--- src/rtl/rom_pkg.sv ---
// Shared types and constants for the one-hot ROM scan path.
// Pure declarations: no latency, no flow control.
package rom_pkg;

  localparam int ROM_DEPTH  = 8;
  localparam int ROM_DATA_W = 8;
  localparam int SUM_W      = ROM_DATA_W + 3;

  typedef enum logic [2:0] {
    IDLE,
    ISSUE,
    CAPTURE,
    GAP,
    DONE
  } scan_state_t;

  function automatic logic [ROM_DEPTH-1:0] idx_to_onehot(input logic [2:0] idx);
    logic [ROM_DEPTH-1:0] oh;
    oh      = '0;
    oh[idx] = 1'b1;
    return oh;
  endfunction

endpackage

--- src/rtl/rom_pace_cnt.sv ---
// Loadable down-counter timing the idle gap between ROM reads.
// Load/decrement take effect next edge; tc_o flags a count of 1; no backpressure.
module rom_pace_cnt #(
  parameter int CNT_W = 8
) (
  input  logic             clk,
  input  logic             rst_n,
  input  logic             load_i,
  input  logic             dec_i,
  input  logic [CNT_W-1:0] load_val_i,
  output logic             tc_o
);

  logic [CNT_W-1:0] cnt_q, cnt_d;

  always_comb begin
    cnt_d = cnt_q;
    if (load_i) begin
      cnt_d = load_val_i;
    end else if (dec_i && (cnt_q != '0)) begin
      cnt_d = cnt_q - CNT_W'(1);
    end
  end

  always_ff @(posedge clk or negedge rst_n) begin
    if (!rst_n) begin
      cnt_q <= '0;
    end else begin
      cnt_q <= cnt_d;
    end
  end

  assign tc_o = (cnt_q == CNT_W'(1));

endmodule

--- src/rtl/rom_scan_seq.sv ---
// Walks all ROM words on start: one-hot address + 1-cycle enable, capture one cycle later, running sum.
// Word k enable at cycle 1+k*(2+PACE), valid at 3+k*(2+PACE); no backpressure, stop aborts to IDLE.
module rom_scan_seq
  import rom_pkg::*;
#(
  parameter int DATA_W    = ROM_DATA_W,
  parameter int NUM_WORDS = ROM_DEPTH,
  parameter int PACE      = 0
) (
  input  logic                 clk,
  input  logic                 rst_n,
  input  logic                 start,
  input  logic                 stop,
  output logic [NUM_WORDS-1:0] addr_oneshot,
  output logic                 rom_en,
  input  logic [DATA_W-1:0]    rom_dout,
  output logic [DATA_W-1:0]    data_out,
  output logic                 data_valid,
  output logic [DATA_W+2:0]    sum_out,
  output logic                 busy,
  output logic                 done
);

  localparam logic [2:0] LAST_IDX = 3'(NUM_WORDS - 1);
  localparam logic [7:0] PACE_LD  = 8'(PACE);

  scan_state_t         state_q, state_d;
  logic [2:0]          idx_q, idx_d;
  logic [DATA_W+2:0]   sum_q, sum_d;
  logic [DATA_W-1:0]   data_q, data_d;
  logic                dv_q, dv_d;
  logic                pace_load, pace_dec, pace_tc;

  rom_pace_cnt #(
    .CNT_W (8)
  ) u_pace_cnt (
    .clk        (clk),
    .rst_n      (rst_n),
    .load_i     (pace_load),
    .dec_i      (pace_dec),
    .load_val_i (PACE_LD),
    .tc_o       (pace_tc)
  );

  always_comb begin
    state_d   = state_q;
    idx_d     = idx_q;
    sum_d     = sum_q;
    data_d    = data_q;
    dv_d      = 1'b0;
    rom_en    = 1'b0;
    pace_load = 1'b0;
    pace_dec  = 1'b0;
    case (state_q)
      IDLE: begin
        if (start && !stop) begin
          idx_d   = '0;
          sum_d   = '0;
          state_d = ISSUE;
        end
      end
      ISSUE: begin
        if (stop) begin
          state_d = IDLE;
        end else begin
          rom_en  = 1'b1;
          state_d = CAPTURE;
        end
      end
      CAPTURE: begin
        // An abort here drops the word the ROM is presenting this cycle.
        if (stop) begin
          state_d = IDLE;
        end else begin
          data_d = rom_dout;
          dv_d   = 1'b1;
          sum_d  = sum_q + {3'b000, rom_dout};
          if (idx_q == LAST_IDX) begin
            state_d = DONE;
          end else begin
            idx_d = idx_q + 3'd1;
            if (PACE > 0) begin
              pace_load = 1'b1;
              state_d   = GAP;
            end else begin
              state_d = ISSUE;
            end
          end
        end
      end
      GAP: begin
        if (stop) begin
          state_d = IDLE;
        end else if (pace_tc) begin
          state_d = ISSUE;
        end else begin
          pace_dec = 1'b1;
        end
      end
      DONE: begin
        state_d = IDLE;
      end
      default: begin
        state_d = IDLE;
      end
    endcase
  end

  always_ff @(posedge clk or negedge rst_n) begin
    if (!rst_n) begin
      state_q <= IDLE;
      idx_q   <= '0;
      sum_q   <= '0;
      data_q  <= '0;
      dv_q    <= 1'b0;
    end else begin
      state_q <= state_d;
      idx_q   <= idx_d;
      sum_q   <= sum_d;
      data_q  <= data_d;
      dv_q    <= dv_d;
    end
  end

  // Decoded from the registered index so the address can never be all-zero.
  assign addr_oneshot = idx_to_onehot(idx_q);
  assign data_out     = data_q;
  assign data_valid   = dv_q;
  assign sum_out      = sum_q;
  assign busy         = (state_q != IDLE);
  assign done         = (state_q == DONE) && !stop;

endmodule

--- config.mk ---
export PLATFORM = ihp-sg13g2
export DESIGN_NAME = rom_scan_seq
export DESIGN_NICKNAME = d
export VERILOG_FILES = /design/src/rtl/rom_pkg.sv /design/src/rtl/rom_pace_cnt.sv /design/src/rtl/rom_scan_seq.sv
export SDC_FILE = /design/constraint.sdc
export NUM_CORES = 1
export LEC_CHECK = 0
export ABC_AREA = 1
export BUFFER_PORTS_ARGS = -buffer_cell sg13g2_buf_2
export CAP_MARGIN = 10
export CORE_MARGIN = 24
export CORE_UTILIZATION = 24
export CTS_CLUSTER_SIZE = 6
export DETAILED_ROUTE_END_ITERATION = 6
export GPL_ROUTABILITY_DRIVEN = 1
export GPL_TIMING_DRIVEN = 0
export MAX_ROUTING_LAYER = Metal4
export PLACE_DENSITY = 0.5
export SKIP_LAST_GASP = 1
export SYNTH_ARGS = -nofsm -noshare
export SYNTH_HDL_FRONTEND = slang
export SYNTH_SLANG_ARGS = --single-unit
--- constraint.sdc ---
create_clock -name clk -period 1.2 [get_ports clk]
set_clock_uncertainty 0.15 [all_clocks]
set_input_delay 0.12 -clock clk [delete_from_list [all_inputs] [get_ports clk]]
set_output_delay 0.12 -clock clk [all_outputs]
set_load 0.01 [all_outputs]
; After elaboration in Yosys (flattened, before gate mapping)
; Index checks and enable logic that the tools add are counted.
; Widths: inputs -> output; s select.
[totals]
register_bits = 34
in_bits = 12
out_inout_bits = 31
elab_cells = 57
[op_classes]
add_sub_neg = 3
magnitude_cmp = 2
n_eq_ne = 10
muxes = 22
bitwise = 1
reduce_logical = 13
[op_table]
columns = cell, count
row1 = $mux 3, 8
row2 = $mux 11, 2
row3 = $pmux 11 s2, 1
row4 = $pmux 3 s4, 1
row5 = $add 11x8->11, 1
row6 = $eq 8x1->1 const B, 1
row7 = $reduce_bool 8->1, 1
row8 = $sub 8x1->8 const B, 1
row9 = $mux 1, 7
row10 = $eq 3x2->1 const B, 2
row11 = $eq 3x3->1 const B, 2
row12 = $ne 2x2->1 const B, 3
row13 = $pmux 3 s2, 1
row14 = $logic_and 1x1->1, 4
row15 = $lt 3x4->1 const B, 1
row16 = $reduce_and 2->1, 2
row17 = $reduce_and 4->1, 1
row18 = $add 3x1->3 const B, 1
row19 = $demux 1 s3, 1
row20 = $eq 3x1->1 const B, 1
row21 = $ge 3x1->1 const B, 1
row22 = $logic_not 3->1, 1
row23 = $ne 3x3->1 const B, 1
row24 = $reduce_and 3->1, 1
row25 = other kinds (5), 5

; Depth between registers and ports, before layout
; Gate-level depths: netlist (run 1).
[depth]
word_depth = 5
mapped_depth = 14
depth_no_buf = 14

; Modules after synthesis
; A second synthesis (run 1) with hierarchy kept.
[hier_totals]
cells_unflattened = 243
hier_area_um2 = 3485.4
[modules_own_cells]
columns = mod, n_inst, cells_each, area_per_inst_um2, seq_area_each_um2
row1 = rom_scan_seq, 1, 170, 2547.4, 1273.7
row2 = rom_pace_cnt, 1, 73, 938.0, 391.9

; Worst setup path after synthesis (run 1)
; No wires, ideal clock.
[synth_path]
path_kind = flip-flop to flip-flop
start = reg state_q[0]
end = reg u_pace_cnt.cnt_q[5]
setup_time_ns = 0.119
arrival_ns = 1.042
required_time_ns = 0.931
path_slack_ns = -0.111
path_stages_with_launch = 11
n_path_buf = 0
period_less_slack_ns = 1.311
cell_sequence = dfrbpq_1 inv_4 nor4_2 inv_1 a21oi_2 nand3_1 nor2_2 nand2_2 or3_1 nand2_1 nand2_1
[synth_between]
elab_chain_len = 3
[synth_lines]
columns = element, line_no
row1 = start: declaration, rom_scan_seq.sv:27  ; scan_state_t state_q, state_d;
row2 = start signal: assignment, rom_scan_seq.sv:117  ; state_q <= state_d;
row3 = $eq 3x2->1, rom_scan_seq.sv:54  ; case (state_q)
row4 = $mux 1, rom_scan_seq.sv:54
row5 = $logic_and 1x1->1, rom_pace_cnt.sv:20  ; end else if (dec_i && (cnt_q != '0)) begin
row6 = end signal: assignment, rom_pace_cnt.sv:29  ; cnt_q <= cnt_d;
row7 = end: declaration, rom_pace_cnt.sv:14  ; logic [CNT_W-1:0] cnt_q, cnt_d;
; No other way between the ends.
; A chain may end at the register's enable or synchronous reset.

; Final worst setup path (run 1)
[layout_path]
start = reg sum_q[0], in the netlist sum_out[0]
end = reg sum_q[10], in the netlist sum_out[10]
[layout_between]
elab_chain_len = 3
[layout_lines]
columns = element, line_no
row1 = start: declaration, rom_scan_seq.sv:29  ; logic [DATA_W+2:0] sum_q, sum_d;
row2 = start signal: assignment, rom_scan_seq.sv:119  ; sum_q <= sum_d;
row3 = $add 11x8->11, rom_scan_seq.sv:77  ; sum_d = sum_q + {3'b000, rom_dout};
row4 = $mux 11, rom_scan_seq.sv:72  ; if (stop) begin
row5 = $pmux 11 s2, rom_scan_seq.sv:54
; No other way between the ends. The select of a mux whose other input is x is not followed.

==> impl_metrics.json, run 1 <==
{
  "critical_path_peak_fanout": 4,
  "antenna_cells": 0,
  "critical_path.cell_chain": "nand2_2, o21ai_1, nand2_1, nand2_2, nand2_2, nand2_2, nand2_2, nand2_2, nand3_1, nand2_2, nand3_1, nand2_1, nand2_1, nor2b_1",
  "hold_ws_ns": 0.0551,
  "vias": 1776,
  "cp_data_arrival_time_ns": 1.36,
  "clk_latency_ns": 0.23,
  "cp-startpoint": "sum_out[0]$_DFFE_PN0P_",
  "metal4_length_um": 70,
  "drv_slew": 0,
  "ctsHtreeMaxLevel": 3,
  "drv_fanout": 0,
  "yosysUniqueCellTypes": 29,
  "crit_buf_inv": 0,
  "yosysSeqAreaShare": 0.514,
  "first_iter_violations": 112,
  "synth.top_cell.area_share": 0.514,
  "metal2_length_mm": 4.07,
  "dp.cells": 268,
  "fin_crit_ns": 1.40,
  "post_dp_cell_area_um2": 3700,
  "drc_errors": 0,
  "critPathRequiredTime_ns": 1.16,
  "power.leakage_nw": 553,
  "syn_to_final_growth_pct": 44.9,
  "crit_family": "simple AND/OR/NAND/NOR gates",
  "globalplace.congestion": 0.599,
  "grt_pass1_wl_mm": 11.1,
  "clockRootBuffer": "buf_4",
  "cts_buffers": 9,
  "slowest_stage": "dfrbpq_2",
  "synthTopCellsByArea": "dfrbpq_1, nand2_1, nor2_1",
  "dr_wl_metal3_mm": 3.38,
  "grt_remaining_overflow": 0,
  "stdcell_count": 344,
  "antenna_found_initial": 0,
  "dp_hpwl_mm": 5.27,
  "clockBufferDepth": 2,
  "drv_cap": 0,
  "fin_ws_ns": -0.196,
  "violations": "negative setup slack",
  "peakVddDrop_mv": 14.8,
  "crit_type": "reg -> reg",
  "timing.rr.start": "sum_out[0]$_DFFE_PN0P_",
  "rsz0062_at_grt": "true",
  "cp_num_cells": 14,
  "num-fill-cells": 894,
  "synthTopCellsByCount": "nand2_1, dfrbpq_1, inv_1, nor2_1, a21oi_1",
  "dp_slack_ns": -0.429,
  "cp-end-kind": "register",
  "yosysMostFrequentCell": "nand2_1",
  "status": "finished with violations",
  "utilization": 0.357,
  "numPortBuffers": 42,
  "synth_flop_cell": "dfrbpq_1",
  "routedWlPerCell_um": 21.9,
  "die-area_um2": 27000,
  "min_period_over_period": 1.16,
  "p_per_area_nw_per_um2": 953,
  "power.total_mw": 4.48,
  "cts_tree": "done",
  "drtPass1Iterations": 4,
  "cts.sinks": 34,
  "cpPeakStageDelay_ns": 0.20,
  "grt_pass1_vias": 1786,
  "hold_class": "in -> reg",
  "synth_area_leader_cell": "dfrbpq_1",
  "ios": 43,
  "viasPerCell": 5.16,
  "tightest_slew_ns": 0.250,
  "final_design_area_no_fill_um2": 4700,
  "max_slew_margin": 0.900,
  "worst_r2r_path_depth": 14,
  "rows": 30,
  "startpoint_type": "register",
  "chipHeight_um": 164,
  "fin_nets": 351,
  "synthCells": 218,
  "core_area_um2": 13200,
  "ys_seq_elements": 34,
  "whs_path_depth": 3,
  "avgSynthCellArea_um2": 14.9,
  "clk_pin_slew_ns": 0.04,
  "grt_max_degree": 9,
  "final.setup.tns_ns": -1.76,
  "dieWidth_um": 164,
  "drive_gt1_frac": 0.343,
  "min_from": "stop",
  "routed_wl_mm": 7.52,
  "taps": 0,
  "track_usage": 0.0524,
  "start_util": 0.246,
  "finalHoldViolations": 0,
  "synthesis.nets": 230,
  "ys_warn_count": 1,
  "setup_viol": 22,
  "ant_nets": 0,
  "crit_top_cell": "nand2_2",
  "synth_area_um2": 3240,
  "max_freq_ghz": 0.716
}
## path summary, 6_finish.rpt
path,to,slack [ns]
max,sum_out[10]$_DFFE_PN0P_,-0.20
min,state_q[1]$_DFFE_PN0P_,0.06
max reg2reg,sum_out[10]$_DFFE_PN0P_,-0.20
min reg2reg,u_pace_cnt.cnt_q[0]$_DFFE_PN0P_,0.15
max in group asynchronous,data_out[0]$_DFFE_PN0P_,0.18
min in group asynchronous,sum_out[7]$_DFFE_PN0P_,0.12
## report_power, final
part / switching (mW) / total [mW] / internal [mW]
Clock: 0.295 / 0.595 / 0.299
Sequential: 0.194 / 2.30 / 2.11
Combinational: 0.788 / 1.58 / 0.794
## layout by cell type, fill, tap and decap left out, types with 2 or more instances in the layout
cell type and count:
nor2b_1 4, dfrbpq_1 27, nand2_1 41, inv_2 4, a21oi_2 6, dfrbpq_2 7
o21ai_1 10, dlygate4sd3_1 9, a21oi_1 6, buf_8 3, nor2_2 12, buf_2 49
inv_8 2, xor2_1 2, buf_4 9, nand3_1 8, nand2_2 15, xnor2_1 3
nor3_1 9, inv_1 29, buf_1 50, mux2_1 5, nor4_2 3, buf_16 3
nand2b_1 4, nor2_1 13
## sequential cells by signal, indices dropped and copies added (netlist names)
register and count:
data_out 8, sum_out 11, idx_q 3, data_valid 1
state_q 3, u_pace_cnt.cnt_q 8
## per-layer routing
layer / track usage / share of wire / vias up
Metal1: - / - / 970
Metal4: 0 / 0.0093 / 0
Metal3: 0.0613 / 0.45 / 27
Metal5: - / 0 / -
Metal2: 0.0931 / 0.54 / 779
## cells by family after synthesis
| family | Yosys count | share of synthesized area |
|---|---|---|
| AND/OR/NAND/NOR | 117 | 0.305 |
| buffers and inverters | 33 | 0.0604 |
| AO/OA/AOI/OAI | 24 | 0.0705 |
| multiplexers | 5 | 0.0280 |
| XOR/XNOR | 5 | 0.0224 |
| flip-flops | 34 | 0.514 |
## cell type report
class                      count  area [um^2]  area share
timing repair buffer         111         1090       0.231
clock buffer                  10          138      0.0293
multi-input combinational    151         1500       0.318
inverter                      30          201      0.0429
sequential                    34         1680       0.357
buffer                         2         68.9      0.0147
clock inverter                 6         32.7     0.00695
## worst reg2reg max path, stage delays in order (launching register included)
cell and delay, ns:
dfrbpq_2 0.20, nand2_2 0.06, o21ai_1 0.12, nand2_1 0.10, nand2_2 0.05, nand2_2 0.05
nand2_2 0.06, nand2_2 0.06, nand2_2 0.04, nand3_1 0.09, nand2_2 0.06, nand3_1 0.09
nand2_1 0.06, nand2_1 0.05, nor2b_1 0.05
## what timing repair did
action,4_1_cts,5_1_grt
hold buffers,9,0
pin swaps,11,21
resized for setup,30,25
hold endpoints to repair,10,0
setup buffers,26,35
endpoints found under the setup margin,30,28
gates cloned,0,0
No activity file was read; power rests on OpenSTA's default activity.
==> run 2: changes to the inputs <==
- GPL_TIMING_DRIVEN: 0 -> 1
==> run 2 against run 1 <==
- the run still ends with negative setup slack unresolved
- clock power fell by 2%
- total power decreased by 4.0%
- count of clock-buffer cells in the layout unchanged
- global-route usage decreased by 0.18 points
- first-iteration DRC count down 43%
- fmax rose by 0.91%
- worst setup slack gained 0.013 ns
- critical path type unchanged
- critical endpoint unchanged
- largest cell class unchanged
- highest routed layer unchanged
==> impl_metrics.json, run 2 (synthesized netlist as in run 1, its figures left out) <==
{
  "pwr-share-seq": 0.526,
  "dp_hpwl_mm": 5.46,
  "grt_pass1_vias": 1824,
  "min_from": "rom_dout[2]",
  "status": "finished with violations",
  "taps": 0,
  "final_design_area_no_fill_um2": 4530,
  "viasPerCell": 4.94,
  "dieWidth_um": 164,
  "numPortBuffers": 42,
  "chipHeight_um": 164,
  "crit_buf_inv": 0,
  "critical_path.cell_chain": "nand2_2, o21ai_1, nand2_1, nand2_2, nand2_2, nand2_2, nand2_2, nand2_2, nand3_1, nand2_2, nand3_1, nand2_1, nand2_1, nor2b_1",
  "hold_class": "in -> reg",
  "crit_family": "simple AND/OR/NAND/NOR gates",
  "grt_remaining_overflow": 0,
  "antenna_found_initial": 0,
  "hold_end": "data_out[2]$_DFFE_PN0P_",
  "cts.sinks": 34,
  "intPower_mw": 3.10,
  "drc_errors": 0,
  "tightest_slew_ns": 0.221,
  "routed_wl_mm": 6.97,
  "rows": 30,
  "crit_top_cell": "nand2_2",
  "startpoint_type": "register",
  "whs_path_depth": 3,
  "grt_max_degree": 9,
  "critPathRequiredTime_ns": 1.16,
  "core_area_um2": 13200,
  "largest_reg_flops": 11,
  "pwr-share-comb": 0.338,
  "register_area_um2": 1670,
  "cp-end-kind": "register",
  "drive_gt1_frac": 0.285,
  "num-fill-cells": 881,
  "cp_data_arrival_time_ns": 1.34,
  "drv_cap": 0,
  "track_usage": 0.0506,
  "p_per_area_nw_per_um2": 949,
  "worst_r2r_path_depth": 14,
  "p_sw_frac": 0.279,
  "setup_viol": 12,
  "power.total_mw": 4.30,
  "first_iter_violations": 64,
  "power.leakage_nw": 561,
  "clk_latency_ns": 0.23,
  "max_freq_ghz": 0.723,
  "timing.rr.start": "sum_out[0]$_DFFE_PN0P_",
  "fin_nets": 358,
  "cts_tree": "done",
  "critical_path_peak_fanout": 4,
  "globalplace.congestion": 0.605,
  "clockBufferDepth": 2,
  "vias": 1734,
  "rrSetupSlack_ns": -0.18,
  "post_dp_cell_area_um2": 4030,
  "finalHoldViolations": 0,
  "rsz0062_at_grt": "true",
  "syn_to_final_growth_pct": 39.8,
  "clk_pin_slew_ns": 0.04,
  "layout_common_cells": "buf_1, buf_2, nand2_1, inv_1, dfrbpq_1",
  "drv_fanout": 0,
  "slowest_stage": "dfrbpq_2",
  "utilization": 0.344,
  "fin_ws_ns": -0.184,
  "ctsHtreeMaxLevel": 3,
  "crit_type": "reg -> reg",
  "multiInputGateArea_um2": 1440,
  "grt_pass1_wl_mm": 10.9,
  "cpPeakStageDelay_ns": 0.19,
  "drtPass1Iterations": 4,
  "violations": "negative setup slack",
  "ios": 43,
  "fin_crit_ns": 1.38,
  "clkPwrFrac": 0.136,
  "cts_buffers": 9,
  "p_switching_mw": 1.20,
  "ant_nets": 0,
  "rr_endpoint": "sum_out[10]$_DFFE_PN0P_",
  "peakVddDrop_mv": 5.76,
  "die-area_um2": 27000,
  "routedWlPerCell_um": 19.9,
  "drv_slew": 0,
  "final.setup.tns_ns": -1.10,
  "clockRootBuffer": "buf_4",
  "max_slew_margin": 0.912,
  "layout_commonest_cell": "buf_1",
  "min_period_over_period": 1.15,
  "antenna_cells": 0,
  "start_util": 0.246
}
==> run 2: cell count changes in the layout (fill, tap and decap cells not counted), sizes merged <==
cell         change
dlygate4sd3      -2
buf              +9
==> run 2: worst max path at each step <==
stage                           startpoint                         endpoint  depth (start not counted)
floorplan           state_q[0]$_DFFE_PN0P_  u_pace_cnt.cnt_q[5]$_DFFE_PN0P_                         10
global placement               rom_dout[1]          sum_out[10]$_DFFE_PN0P_                         15
detailed placement             rom_dout[1]          sum_out[10]$_DFFE_PN0P_                         15
CTS                 sum_out[0]$_DFFE_PN0P_          sum_out[10]$_DFFE_PN0P_                         14
global route        sum_out[0]$_DFFE_PN0P_          sum_out[10]$_DFFE_PN0P_                         14
finish              sum_out[0]$_DFFE_PN0P_          sum_out[10]$_DFFE_PN0P_                         14
==> run 2: worst min-delay path, cell delays in order <==
cell	delay, ns
buf_2	0.07
buf_1	0.08
mux2_1	0.11
==> run 2: area by class of cell <==
| type | count | area share |
|---|---|---|
| clock inverters | 6 | 0.00720 |
| repair buffers | 120 | 0.236 |
| clock buffers | 10 | 0.0304 |
| multi-input cells | 151 | 0.318 |
| inverters | 30 | 0.0388 |
| flip-flops and latches | 34 | 0.369 |
==> run 2: layer usage <==
metal	global-route usage	routed length [um]	vias to the layer above
Metal1	-	-	982
Metal2	0.0892	3780	738
Metal3	0.0598	3130	14
Metal4	0	58	0
Metal5	-	0	-
==> run 2: power groups by stage <==
stage,logic (mW),registers (mW),clock network (mW)
global placement,1.33,2.28,0
CTS,1.42,2.27,0.610
floorplan,0.663,2.33,0
global route,1.64,2.31,0.666
finish,1.45,2.26,0.586
detailed placement,1.34,2.29,0
==> run 2: timing repair <==
action | 4_1_cts | 5_1_grt
resized for setup | 5 | 18
setup buffers | 22 | 8
hold buffers | 7 | 0
setup endpoints to repair | 20 | 29
pin swaps | 6 | 6
hold endpoints to repair | 9 | 0
==> run 2: through the flow <==
stage	instances	setup WS (ns)	hold slack (ns)
6_report	351	-0.184	0.0207
2_1_floorplan	218	-0.0873	0.0670
5_1_grt	351	-0.254	0.0179
4_1_cts	351	-0.159	0.0131
3_3_place_gp	309	-0.131	0.137
3_5_place_dp	309	-0.163	0.140
